**src/rtl/core_pkg.sv**
```systemverilog
// Shared definitions for the RV32I multi-cycle core: sequencer state encoding
// and the opcode/ALU constants used by the decoder and ALU.
package core_pkg;

    typedef enum logic [2:0] {
        S_IDLE   = 3'd0,
        S_FETCH  = 3'd1,
        S_DECODE = 3'd2,
        S_EXEC   = 3'd3,
        S_WB     = 3'd4,
        S_HALT   = 3'd5
    } seq_state_t;

    localparam logic [6:0] OPC_RTYPE   = 7'h33;
    localparam logic [6:0] OPC_ITYPE   = 7'h13;
    localparam logic [3:0] ALU_ILLEGAL = 4'b1111;

endpackage

```
**src/rtl/core_sequencer.sv**
```systemverilog
// Multi-cycle FETCH/DECODE/EXEC/WB sequencer: owns the PC, handshakes with
// instruction memory, and halts on illegal instructions or fetch timeout.
module core_sequencer
    import core_pkg::*;
#(
    parameter logic [31:0] RESET_PC     = 32'h0000_0000,
    parameter int unsigned IMEM_TIMEOUT = 255
) (
    input  logic        clk,
    input  logic        rst_n,
    output logic        imem_req,
    output logic [31:0] imem_addr,
    input  logic        imem_valid,
    input  logic [31:0] imem_rdata,
    output logic [31:0] inst,
    output logic [31:0] inst_addr,
    input  logic        dec_illegal,
    input  logic        exec_stall,
    output logic        rf_we,
    output logic        halted,
    output logic        fault,
    output logic [31:0] retire_count,
    output logic [2:0]  state_o
);

    seq_state_t  r_state;
    seq_state_t  w_next;
    logic [31:0] r_pc;
    logic [31:0] r_inst;
    logic [31:0] r_inst_addr;
    logic [31:0] r_retire;
    logic [7:0]  r_cnt;
    logic        r_fault;
    logic        w_timeout;

    // Timeout fires on the last permitted FETCH cycle; a valid in that cycle still wins.
    assign w_timeout = (r_cnt == 8'(IMEM_TIMEOUT - 1));

    always_comb begin
        w_next = r_state;
        case (r_state)
            S_IDLE:   w_next = S_FETCH;
            S_FETCH: begin
                if (imem_valid)     w_next = S_DECODE;
                else if (w_timeout) w_next = S_HALT;
            end
            S_DECODE: w_next = dec_illegal ? S_HALT : S_EXEC;
            S_EXEC:   if (!exec_stall) w_next = S_WB;
            S_WB:     w_next = S_FETCH;
            S_HALT:   w_next = S_HALT;
            default:  w_next = S_IDLE;
        endcase
    end

    always_ff @(posedge clk) begin
        if (!rst_n) begin
            r_state     <= S_IDLE;
            r_pc        <= RESET_PC;
            r_inst      <= 32'h0;
            r_inst_addr <= RESET_PC;
            r_retire    <= 32'h0;
            r_cnt       <= 8'h0;
            r_fault     <= 1'b0;
        end else begin
            r_state <= w_next;
            case (r_state)
                S_FETCH: begin
                    if (imem_valid) begin
                        r_inst      <= imem_rdata;
                        r_inst_addr <= r_pc;
                        r_cnt       <= 8'h0;
                    end else if (w_timeout) begin
                        r_fault <= 1'b1;
                        r_cnt   <= 8'h0;
                    end else begin
                        r_cnt <= r_cnt + 8'h1;
                    end
                end
                S_WB: begin
                    r_pc     <= r_pc + 32'd4;
                    r_retire <= r_retire + 32'd1;
                end
                default: ;
            endcase
        end
    end

    // Handshake and write strobes decode the registered state only.
    assign imem_req     = (r_state == S_FETCH);
    assign rf_we        = (r_state == S_WB);
    assign halted       = (r_state == S_HALT);
    assign imem_addr    = r_pc;
    assign inst         = r_inst;
    assign inst_addr    = r_inst_addr;
    assign fault        = r_fault;
    assign retire_count = r_retire;
    assign state_o      = r_state;

endmodule
```
**config.mk**
```make
export PLATFORM = asap7
export DESIGN_NAME = core_sequencer
export DESIGN_NICKNAME = d
export VERILOG_FILES = /design/src/rtl/core_pkg.sv /design/src/rtl/core_sequencer.sv
export SDC_FILE = /design/constraint.sdc
export NUM_CORES = 1
export LEC_CHECK = 0
export BUFFER_PORTS_ARGS = -buffer_cell BUFx2_ASAP7_75t_R
export CORE_AREA = 2 2 17.4 17.6
export CORNER = BC
export CTS_CLUSTER_DIAMETER = 30
export DETAILED_ROUTE_END_ITERATION = 7
export DIE_AREA = 0 0 19.4 19.6
export PLACE_DENSITY = 0.65
export RECOVER_POWER = 100
export SLEW_MARGIN = 20
export SYNTH_ARGS = -nofsm -noshare
export SYNTH_HDL_FRONTEND = slang
export SYNTH_SLANG_ARGS = --single-unit
```
**constraint.sdc**
```tcl
# times in ps, capacitances in fF
create_clock -name clk -period 513 [get_ports clk]
set_clock_uncertainty 5 [all_clocks]
set_input_delay 25.65 -clock clk [delete_from_list [all_inputs] [get_ports clk]]
set_output_delay 25.65 -clock clk [all_outputs]
set_load 2 [all_outputs]
```
==> summary.txt, run 1 <==
Global route
  – First-pass GRT wire length: 3.53 mm
  – Largest net degree at the start of global routing: 82
  – Busiest grt layer: M2
  – Vias in the first global route: 6,650
  – GRT M2 Usage: between 15 and 20%
  – GRT M4 Usage: 3.54%
  – GR Overflow Total: 0
  – GR Util M3: 12.7%
  – Total global-route track usage: 7.07%

Timing
  – RSZ-0062 raised after global routing: no
  – Worst Max-Slew Pin Slew: around 220 ps
  – Final Hold Fails: 0
  – F_max: 2610 MHz
  – Fin crit share: 74.6%
  – Slew HR: 32.7%
  – Min Hold Slack: 3.48 ps
  – Max Transition Viols Final: 0
  – Setup TNS: 0 ps
  – Period minus WS final: between 300 and 400 ps
  – Setup violators final: 0

Detailed routing
  – Vias per inst: about 6.8
  – Drt drc: 0
  – DR iter-0 viols: between 150 and 200
  – Via count: roughly 7,400
  – DRT Wirelength: 2.29 mm
  – DRT antenna net count: 0
  – WL per Instance: 2.10 um
  – First-pass detailed-route iteration total: 2

Yosys
  – Top cell type's share of synthesized area: 42.7%
  – Cell taking the most area after synthesis: DFFHQNx1
  – Register bit total from synthesis: 136
  – Yosys cell types: 35
  – Main flop type after synthesis: DFFHQNx1
  – Synth Instances: 731
  – Avg Cell Area, Syn: 0.127 um^2
  – Mapped cell area: 92.8 um^2
  – Top cells by area, synth: DFFHQNx1, OA211x2, AO21x1, INVx1, OR4x1
  – Post-synth ARST share: 0%
  – Syn. warnings: 1
  – Sequential area share after synthesis: 42.7%

Setup path
  – Crit. End Element: flip-flop
  – CP Launch Type: flip-flop
  – R2R Path End: inst[14]$_SDFFE_PN0P_
  – Worst endpoint required time: 566 ps
  – Cells on worst reg2reg path: 7
  – Arrival time worst endpoint: 435 ps
  – CP max FO: 66
  – Worst flop-to-flop path startpoint: state_o[1]$_SDFFE_PN0P_
  – Worst R2R Setup Slack: 130 ps
  – Critical Path Most Common Cell: BUFx2
  – Critical path's slowest cell: BUFx2
  – CP cell instances: INVx1 > OR3x1 > INVx3 > NAND2x1 > BUFx2 > OA211x2 > BUFx2
  – Critical path type: reg2reg
  – CP max stage delay: 52 ps

CTS
  – Clk sinks: 136
  – Clock Tree Root: BUFx4
  – Longest Clk Path Bufs: 2
  – Post-cts gate resize count: 0
  – CTS tree: done
  – H-tree Lvls: 4
  – CTS buffer count: 17
  – CTS clock-pin slew for the worst setup and hold paths: 13 ps
  – Worst skew pair latency: slightly above 60 ps

Outcome
  – Status: finished clean

Die
  – Core Region: 236 um^2
  – Initial Util: 39.3%
  – Rows: 57
  – Die X: 19.4 um
  – Chip height: 19.6 um
  – Ports: 172
  – Die ar.: 380 um^2

Finish
  – Most common cell after layout, fill and taps aside: BUFx2
  – # diodes: 0
  – Share of post-route cells with drive strength above 1: 44.8%
  – Nets@finish: 999
  – Layout area overhead: 26.2%
  – Post-layout instance area: 117 um^2
  – Highest-count cells in the layout ignoring fill and taps: BUFx2, DFFHQNx1, INVx1, AO21x1, OA211x2

Place
  – Post-DP Area: 105 um^2
  – Port bufs: 167
  – RD Place Congestion: 0.536
  – Hpwl dp: 1.58 mm

Pwr
  – Power Total: 1.02 mW
  – VDD IR max: 2870 uV
  – Leak pwr: 73.7 nW
  – Pwr dens: 8670 nW/um^2

Worst hold path
  – Hold depth: 4
  – Hold endpoint: inst[2]$_SDFFE_PN0P_
  – Hold Crit Class: in2reg
  – HP Start: imem_rdata[2]

Flow run
  – Max cap viols: 0
-- per-layer routing --
layer  part of all wire [%]  routed length (um)
M7                        0                   0
M6                        0                   0
M5                      3.8                  86
M4                       11                 254
M3                       44                1010
M2                       41                 938
-- repair_timing --
action                                 CTS  global route
setup buffers                            0             0
endpoints found under the hold margin   35             7
hold buffers                            82             7
-- final cells by class --
cell class,instances,area [um^2]
tie,4,0.175
inverter,135,5.96
multi-input combinational,409,42.8
fill,1197,119
timing repair buffer,259,19.0
clock inverter,12,1.88
clock buffer,20,4.36
tap,114,3.32
sequential,136,39.7
-- cell families after synthesis --
| group | synth area share [%] |
|---|---|
| other | 0.0471 |
| xor gates and xnor gates | 4.81 |
| and+or+nand+nor | 21.0 |
| AOI/OAI and AO/OA | 20.4 |
| buffers and inverters | 11.0 |
| DFF | 42.7 |
-- Yosys cell counts, types with 10 or more instances --
library cell / n
AND2x2: 28
AND3x1: 34
AO21x1: 69
BUFx2: 37
DFFHQNx1: 136
INVx1: 130
NAND2x1: 15
NOR2x1: 10
OA211x2: 65
OA21x2: 10
OAI21x1: 22
OR2x2: 12
OR3x1: 41
OR4x1: 38
OR5x1: 12
XNOR2x2: 16
-- worst max-delay path by stage --
stage / slack (ps) / from / endpoint / cells past startpoint
2_1_floorplan: 306 / retire_count[0]$_SDFFE_PN0P_ / retire_count[12]$_SDFFE_PN0P_ / 6
3_3_place_gp: 192 / state_o[2]$_SDFFE_PN0P_ / inst_addr[19]$_SDFFE_PN0P_ / 6
6_report: 130 / state_o[1]$_SDFFE_PN0P_ / inst[14]$_SDFFE_PN0P_ / 7
5_1_grt: 127 / state_o[1]$_SDFFE_PN0P_ / inst[12]$_SDFFE_PN0P_ / 7
4_1_cts: 180 / state_o[2]$_SDFFE_PN0P_ / inst[13]$_SDFFE_PN0P_ / 7
3_5_place_dp: 189 / state_o[2]$_SDFFE_PN0P_ / inst_addr[22]$_SDFFE_PN0P_ / 6
-- worst max-delay path, delay by kind of cell, from the launching register on --
| family | cells | cell delay, ps |
|---|---|---|
| flops | 1 | 49 |
| buf+inv | 4 | 135 |
| compound gates | 1 | 50 |
| simple gates | 2 | 83 |
-- metrics by stage --
stage	util, %	instances	setup slack, ps
detailed placement	44.3	968	189
global placement	44.3	968	192
CTS	49.5	1082	180
finish	49.6	1089	130
floorplan	-	734	306
global route	49.6	1089	127
-- state kept, by name (all words and copies together), names as in the netlist --
| name | cells |
|---|---|
| r_cnt | 8 |
| fault | 1 |
| inst_addr | 30 |
| state_o | 3 |
| inst | 32 |
| retire_count | 32 |
| imem_addr | 30 |
-- report_power, final --
group          internal [mW]  switching (mW)
clock                  0.259           0.193
combinational         0.0688          0.0639
sequential             0.424         0.00624
(Power assumes the default switching activity.)
==> run 2: changes to the inputs <==
--- a/config.mk
+++ b/config.mk
@@ -5,13 +5,14 @@
 export SDC_FILE = /design/constraint.sdc
 export NUM_CORES = 1
 export LEC_CHECK = 0
+export ABC_AREA = 1
 export BUFFER_PORTS_ARGS = -buffer_cell BUFx2_ASAP7_75t_R
-export CORE_AREA = 2 2 17.4 17.6
+export CORE_AREA = 2 2 18.6 18.8
 export CORNER = BC
 export CTS_CLUSTER_DIAMETER = 30
 export DETAILED_ROUTE_END_ITERATION = 7
-export DIE_AREA = 0 0 19.4 19.6
-export PLACE_DENSITY = 0.65
+export DIE_AREA = 0 0 20.6 20.8
+export PLACE_DENSITY = 0.66
 export RECOVER_POWER = 100
 export SLEW_MARGIN = 20
 export SYNTH_ARGS = -nofsm -noshare
==> constraint.sdc (replaced) <==
# times in ps, capacitances in fF
create_clock -name clk -period 350 [get_ports clk]
set_clock_uncertainty 5 [all_clocks]
set_input_delay 17.5 -clock clk [delete_from_list [all_inputs] [get_ports clk]]
set_output_delay 17.5 -clock clk [all_outputs]
set_load 2 [all_outputs]
==> summary.txt, run 2 <==
Detailed routing
  – DR iter-0 viols: 182 (-6.2%)
  – DRT antenna net count: 0 (unchanged)
  – First-pass detailed-route iteration total: 3 (+1)
  – DRT Wirelength: 2.58 mm (+13%)
  – Via count: 8,307 (+13%)
  – WL per Instance: 1.95 um (-7.2%)
  – Drt drc: 0 (unchanged)
  – Vias per inst: 6.29 (-7.0%)

Finish
  – Share of post-route cells with drive strength above 1: 45.4% (+0.55 points)
  – Number of fill cells: 1,396 (+17%)
  – # diodes: 0 (unchanged)
  – Highest-count cells in the layout ignoring fill and taps: BUFx2, INVx1, OA21x2, DFFHQNx1, NOR2x1
  – Final std cells w/o fill: 1,321 (+21%)
  – Layout area overhead: 26.8%
  – Most common cell after layout, fill and taps aside: BUFx2
  – Nets@finish: 1,223 (+22%)

Setup path
  – CP max FO: 19 (-71%)
  – Critical path type: reg2reg
  – Worst endpoint required time: 400 ps (-165 ps)
  – Crit. End Element: flip-flop
  – R2R Path End: retire_count[10]$_SDFFE_PN0P_
  – Arrival time worst endpoint: 345 ps (-91 ps)
  – Cells on worst reg2reg path: 7 (unchanged)
  – Worst flop-to-flop path startpoint: state_o[2]$_SDFFE_PN0P_
  – Worst R2R Setup Slack: 56 ps (-75 ps)
  – CP Launch Type: flip-flop

Yosys
  – Most common cell in the netlist: INVx1
  – Syn. warnings: 1 (unchanged)
  – Cell taking the most area after synthesis: DFFHQNx1
  – Top cells by area, synth: DFFHQNx1, OA21x2, NOR2x1, NAND2x1, INVx1
  – Post-synth ARST share: 0% (unchanged)
  – Top cell type's share of synthesized area: 36.6% (-6.1 points)
  – Register bit total from synthesis: 136 (unchanged)
  – Yosys cell types: 36 (+2.9%)
  – Mapped cell area: 108 um^2 (+17%)
  – Avg Cell Area, Syn: 0.121 um^2 (-4.6%)
  – Main flop type after synthesis: DFFHQNx1
  – Sequential area share after synthesis: 36.6% (-6.1 points)
  – Synth Instances: 894 (+22%)
  – Synth cell count leaders: INVx1, OA21x2, DFFHQNx1

Timing
  – Worst Max-Slew Pin Slew: 192 ps (-23.0 ps)
  – Setup TNS: 0 ps (unchanged)
  – Setup violators final: 0 (unchanged)
  – RSZ-0062 raised after global routing: no
  – Max Transition Viols Final: 0 (unchanged)
  – Final Hold Fails: 0 (unchanged)
  – F_max: 3400 MHz (+30%)
  – Slew HR: 39.9% (+7.2 points)
  – Fin crit share: 84.1% (+9.5 points)
  – Period minus WS final: 294 ps (-88.3 ps)

CTS
  – H-tree Lvls: 4 (unchanged)
  – CTS buffer count: 17 (unchanged)
  – CTS tree: done
  – CTS clock-pin slew for the worst setup and hold paths: 15 ps (+3 ps)
  – Clk sinks: 136 (unchanged)
  – Worst skew pair latency: 64 ps (+2 ps)
  – Longest Clk Path Bufs: 2 (unchanged)
  – Clock Tree Root: BUFx4
  – Post-cts gate resize count: 0 (unchanged)

Pwr
  – Pwr dens: 12,100 nW/um^2 (+39%)
  – VDD IR max: 9550 uV (+230%)
  – Leak pwr: 83.6 nW (+14%)

Die
  – Core Region: 272 um^2 (+15%)
  – Rows: 61 (+7.0%)
  – Die ar.: 428 um^2 (+13%)
  – Ports: 172 (unchanged)
  – Die X: 20.6 um (+6.2%)
  – Initial Util: 39.8% (+0.48 points)
  – Chip height: 20.8 um (+6.1%)

Flow run
  – Max cap viols: 0 (unchanged)

Place
  – Placed cell count: 1,152 (+19%)
  – RD Place Congestion: 0.551 (+2.8%)
  – Port bufs: 167 (unchanged)
  – Hpwl dp: 1.86 mm (+17%)

Worst hold path
  – HP Start: rst_n
  – Hold Crit Class: in2reg
  – Hold depth: 5 (+1)
  – Hold endpoint: retire_count[19]$_SDFFE_PN0P_

Global route
  – Vias in the first global route: 7,877 (+18%)
  – Largest net degree at the start of global routing: 102 (+24%)
  – First-pass GRT wire length: 4.06 mm (+15%)
  – Total global-route track usage: 7.29% (+0.23 points)
  – GR Overflow Total: 0 (unchanged)

Outcome
  – Status: finished clean
-- run 2: cell types whose count changed after synthesis, moves of 26 or more --
cell / delta
OR4x1: -35
OR3x1: -40
INVx1: +26
OA211x2: -61
AO21x1: -55
NOR2x1: +114
NAND2x1: +72
OA21x2: +139
-- run 2: layout make-up --
type,count,area [um^2],share of cell area [%]
clock inverter,13,2.46,1.79
sequential,136,39.7,28.9
timing repair buffer,308,22.6,16.5
inverter,161,7.12,5.18
tie,4,0.175,0.127
multi-input combinational,558,57.5,41.9
clock buffer,19,4.24,3.09
tap,122,3.56,2.59
-- run 2: worst max path at each step --
| stage | from | endpoint | slack, ps | cells after the start |
|---|---|---|---|---|
| 2_1_floorplan | state_o[1]$_SDFFE_PN0P_ | imem_addr[23]$_SDFFE_PN0P_ | 148 | 6 |
| 3_3_place_gp | state_o[0]$_SDFFE_PN0P_ | r_cnt[6]$_SDFFE_PN0P_ | 105 | 7 |
| 3_5_place_dp | state_o[0]$_SDFFE_PN0P_ | r_cnt[6]$_SDFFE_PN0P_ | 106 | 7 |
| 4_1_cts | state_o[2]$_SDFFE_PN0P_ | inst[14]$_SDFFE_PN0P_ | 101 | 8 |
| 5_1_grt | state_o[2]$_SDFFE_PN0P_ | retire_count[10]$_SDFFE_PN0P_ | 45 | 7 |
| 6_report | state_o[2]$_SDFFE_PN0P_ | retire_count[10]$_SDFFE_PN0P_ | 56 | 7 |
-- run 2: through the flow --
| stage | hold slack (ps) | setup slack (ps) | area, um^2 | utilization, % | power [mW] |
|---|---|---|---|---|---|
| after CTS | 2.96 | 101 | 138 | 50.7 | 1.67 |
| after detailed placement | 29.7 | 106 | 121 | 44.6 | 0.935 |
| after global routing | 1.51 | 44.6 | 137 | 50.5 | 1.70 |
| after global placement | 29.6 | 105 | 121 | 44.6 | 0.934 |
| after floorplan | 18.1 | 148 | 108 | - | 0.876 |
| final | 1.99 | 55.7 | 137 | 50.5 | 1.65 |
-- run 2: cell families (layout without fill, tap and decap cells) --
group	count (synthesis)	count (layout)	share of synthesized area [%]
buffers and inverters	199	501	9.65
other	1	4	0.0404
AOI/OAI and AO/OA	213	213	20.6
xor gates and xnor gates	3	3	0.444
DFF	136	136	36.6
and+or+nand+nor	342	342	32.6
-- run 2: critical path, cell delays in order, from the launching register on --
cell	delay (ps)
DFFHQNx1	42
INVx1	25
NAND3x1	91
NOR2x1	51
NAND2x2	22
NOR2x1	15
NAND2x1	10
AND3x1	18
-- run 2: metal layers --
| layer | global-route usage [%] | up-vias | routed length [um] |
|---|---|---|---|
| M1 | - | 3380 | - |
| M2 | 16.1 | 4420 | 1060 |
| M3 | 14.7 | 410 | 1230 |
| M4 | 2.57 | 97 | 206 |
| M5 | 2.06 | 0 | 89 |
| M6 | 0 | 0 | 0 |
| M7 | 0 | - | 0 |
-- run 2: power by group --
| group | total, mW | leakage, nW | internal [mW] | switching (mW) |
|---|---|---|---|---|
| Clock | 0.698 | 5.56 | 0.384 | 0.314 |
| Sequential | 0.659 | 22.3 | 0.644 | 0.0144 |
| Combinational | 0.298 | 55.8 | 0.154 | 0.144 |
-- run 2: timing repair --
| action | 4_1_cts | 5_1_grt |
|---|---|---|
| setup buffers | 0 | 0 |
| endpoints found under the hold margin | 49 | 0 |
| hold buffers | 137 | 0 |
==> run 3: changes to the inputs <==
--- a/config.mk
+++ b/config.mk
@@ -5,14 +5,14 @@
 export SDC_FILE = /design/constraint.sdc
 export NUM_CORES = 1
 export LEC_CHECK = 0
-export ABC_AREA = 1
+export ABC_AREA = 0
 export BUFFER_PORTS_ARGS = -buffer_cell BUFx2_ASAP7_75t_R
-export CORE_AREA = 2 2 18.6 18.8
+export CORE_AREA = 2 2 17.4 17.6
 export CORNER = BC
 export CTS_CLUSTER_DIAMETER = 30
 export DETAILED_ROUTE_END_ITERATION = 7
-export DIE_AREA = 0 0 20.6 20.8
-export PLACE_DENSITY = 0.66
+export DIE_AREA = 0 0 19.4 19.6
+export PLACE_DENSITY = 0.65
 export RECOVER_POWER = 100
 export SLEW_MARGIN = 20
 export SYNTH_ARGS = -nofsm -noshare
==> constraint.sdc (replaced) <==
# times in ps, capacitances in fF
create_clock -name clk -period 310 [get_ports clk]
set_clock_uncertainty 5 [all_clocks]
set_input_delay 15.5 -clock clk [delete_from_list [all_inputs] [get_ports clk]]
set_output_delay 15.5 -clock clk [all_outputs]
set_load 2 [all_outputs]
==> summary.txt, run 3 (same netlist as run 1, synthesis figures left out) <==
Timing
  – Setup TNS: 0 ps (unchanged)
  – Max Transition Viols Final: 0 (unchanged)
  – Final Hold Fails: 0 (unchanged)
  – RSZ-0062 raised after global routing: no
  – Slew HR: 68.2% (+28 points)
  – Worst Max-Slew Pin Slew: 102 ps (-90.4 ps)
  – F_max: 3490 MHz
  – Fin crit share: 92.5%
  – Min Hold Slack: 4.27 ps (+2.28 ps)
  – Setup violators final: 0 (unchanged)
  – Period minus WS final: 287 ps

Place
  – RD Place Congestion: 0.541 (-1.9%)
  – Port bufs: 167 (unchanged)
  – Placed cell count: 973 (-16%)
  – Hpwl dp: 1.64 mm (-12%)

Setup path
  – R2R Path End: inst[23]$_SDFFE_PN0P_
  – Crit. End Element: output port
  – Worst R2R Setup Slack: 48 ps (-8 ps)
  – Worst endpoint required time: 290 ps (-111 ps)
  – CP Launch Type: flip-flop
  – CP max FO: 65 (+46)
  – Worst flop-to-flop path startpoint: state_o[1]$_SDFFE_PN0P_
  – Critical path type: reg2out
  – Arrival time worst endpoint: 266 ps (-78 ps)
  – Cells on worst reg2reg path: 7 (unchanged)

CTS
  – CTS clock-pin slew for the worst setup and hold paths: 12 ps (-3 ps)
  – CTS tree: done
  – Worst skew pair latency: 63 ps (about the same)
  – CTS buffer count: 17 (unchanged)
  – Clk sinks: 136 (unchanged)
  – Clock Tree Root: BUFx4
  – Postcts setup bufs: 0 (unchanged)
  – Cts hold-fix bufs: 104 (-24%)
  – Post-cts gate resize count: 0 (unchanged)
  – Longest Clk Path Bufs: 2 (unchanged)
  – H-tree Lvls: 4 (unchanged)

Die
  – Die X: 19.4 um (-5.8%)
  – Chip height: 19.6 um (-5.8%)
  – Rows: 57 (-6.6%)
  – Ports: 172 (unchanged)
  – Die ar.: 380 um^2 (-11%)
  – Core Region: 236 um^2 (-13%)
  – Initial Util: 39.3% (-0.48 points)

Pwr
  – Net load switching power: 0.422 mW (-11%)
  – Power Internal: 1.42 mW (+20%)
  – Flop pwr share: 38.7% (-1.1 points)
  – Switching Fraction: 22.9% (-5.6 points)
  – VDD IR max: 5250 uV (-45%)
  – Pwr dens: 15,400 nW/um^2 (+28%)
  – Combinational Power Share: 12.4% (-5.6 points)
  – Leak pwr: 76.6 nW (-8.4%)
  – Power share of the clock group: 48.9% (+6.7 points)

Flow run
  – Max cap viols: 0 (unchanged)

Detailed routing
  – Via count: 7,408 (-11%)
  – Vias per inst: 6.67 (+6.1%)
  – Wire length on M3: 1.05 mm (-15%)
  – Wl on M2: 963 um (-8.7%)
  – WL per Instance: 2.11 um (+8.1%)
  – DR iter-0 viols: 156 (-14%)
  – M4 wire len: 252 um (+22%)
  – DRT antenna net count: 0 (unchanged)
  – First-pass detailed-route iteration total: 4 (+1)
  – Drt drc: 0 (unchanged)
  – DRT Wirelength: 2.34 mm (-9.2%)

Global route
  – Largest net degree at the start of global routing: 66 (-35%)
  – Vias in the first global route: 6,693 (-15%)
  – GR Overflow Total: 0 (unchanged)
  – Total global-route track usage: 7.29% (about the same)
  – First-pass GRT wire length: 3.63 mm (-11%)

Finish
  – Final std cells w/o fill: 1,110 (-16%)
  – Most common cell after layout, fill and taps aside: BUFx2
  – Layout area overhead: 28.8%
  – Nets@finish: 1,020 (-17%)
  – Highest-count cells in the layout ignoring fill and taps: BUFx2, DFFHQNx1, INVx1, AO21x1, OA211x2
  – Share of post-route cells with drive strength above 1: 46.0% (+0.61 points)
  – Number of fill cells: 1,225 (-12%)
  – # diodes: 0 (unchanged)

Worst hold path
  – Hold Crit Class: in2reg
  – Hold depth: 5 (unchanged)
  – Hold endpoint: inst[9]$_SDFFE_PN0P_
  – HP Start: imem_rdata[9]

Outcome
  – Status: finished clean
-- run 3: cell count changes in the layout (fill, tap and decap cells not counted), sizes merged, moves of 21 or more --
cell   before  now
AO21       14   69
BUF       327  306
INV       170  141
NAND2      97   15
NAND3      22    0
NOR2      142   11
OA21      149   10
OA211       4   65
OR3         1   42
OR4         3   39
XNOR2       1   25
-- run 3: area by class of cell --
type | instances | area (um^2) | share of cell area [%]
clock inverters | 6 | 0.612 | 0.513
inverters | 135 | 5.96 | 4.99
multi-input cells | 409 | 42.8 | 35.8
tie cells | 4 | 0.175 | 0.146
repair buffers | 280 | 20.6 | 17.2
well taps | 114 | 3.32 | 2.78
clock buffers | 26 | 6.34 | 5.31
flip-flops and latches | 136 | 39.7 | 33.2
-- run 3: how the worst max path moves through the flow --
stage                                      start                       endpoint
floorplan           retire_count[0]$_SDFFE_PN0P_  retire_count[12]$_SDFFE_PN0P_
global placement       imem_addr[2]$_SDFFE_PN0P_     imem_addr[20]$_SDFFE_PN0P_
detailed placement  retire_count[0]$_SDFFE_PN0P_  retire_count[23]$_SDFFE_PN0P_
CTS                      state_o[2]$_SDFFE_PN0P_                       imem_req
global route             state_o[1]$_SDFFE_PN0P_                       imem_req
finish                   state_o[1]$_SDFFE_PN0P_                       imem_req
-- run 3: power groups by stage --
stage	Sequential [mW]	Clock (mW)	Combinational (mW)
floorplan	0.731	0	0.150
global placement	0.733	0	0.194
detailed placement	0.733	0	0.194
CTS	0.713	0.908	0.229
global route	0.713	0.928	0.240
finish	0.712	0.901	0.228
-- run 3: through the flow --
step	worst slack, ps	power (mW)	area (um^2)	util, %
detailed placement	78.2	0.928	105	44.5
finish	23.3	1.84	119	50.6
CTS	40.1	1.85	120	50.7
global placement	79.1	0.927	105	44.5
global route	17.0	1.88	119	50.6
floorplan	103	0.880	92.9	-
-- run 3: layer usage --
metal  up-vias  track usage (%)  part of all wire (%)
M1        2954                -                     -
M2        3971             16.9                    41
M3         390             13.2                    45
M4          91             3.79                    11
M5           2             1.90                   3.3
M6           0                0                     0
M7           -                0                     0
-- run 3: critical path, cell delays in order, from the launching register on --
cell	delay [ps]
DFFHQNx1	49
INVx1	29
OR3x1	43
INVx3	12
BUFx6f	25
BUFx2	28
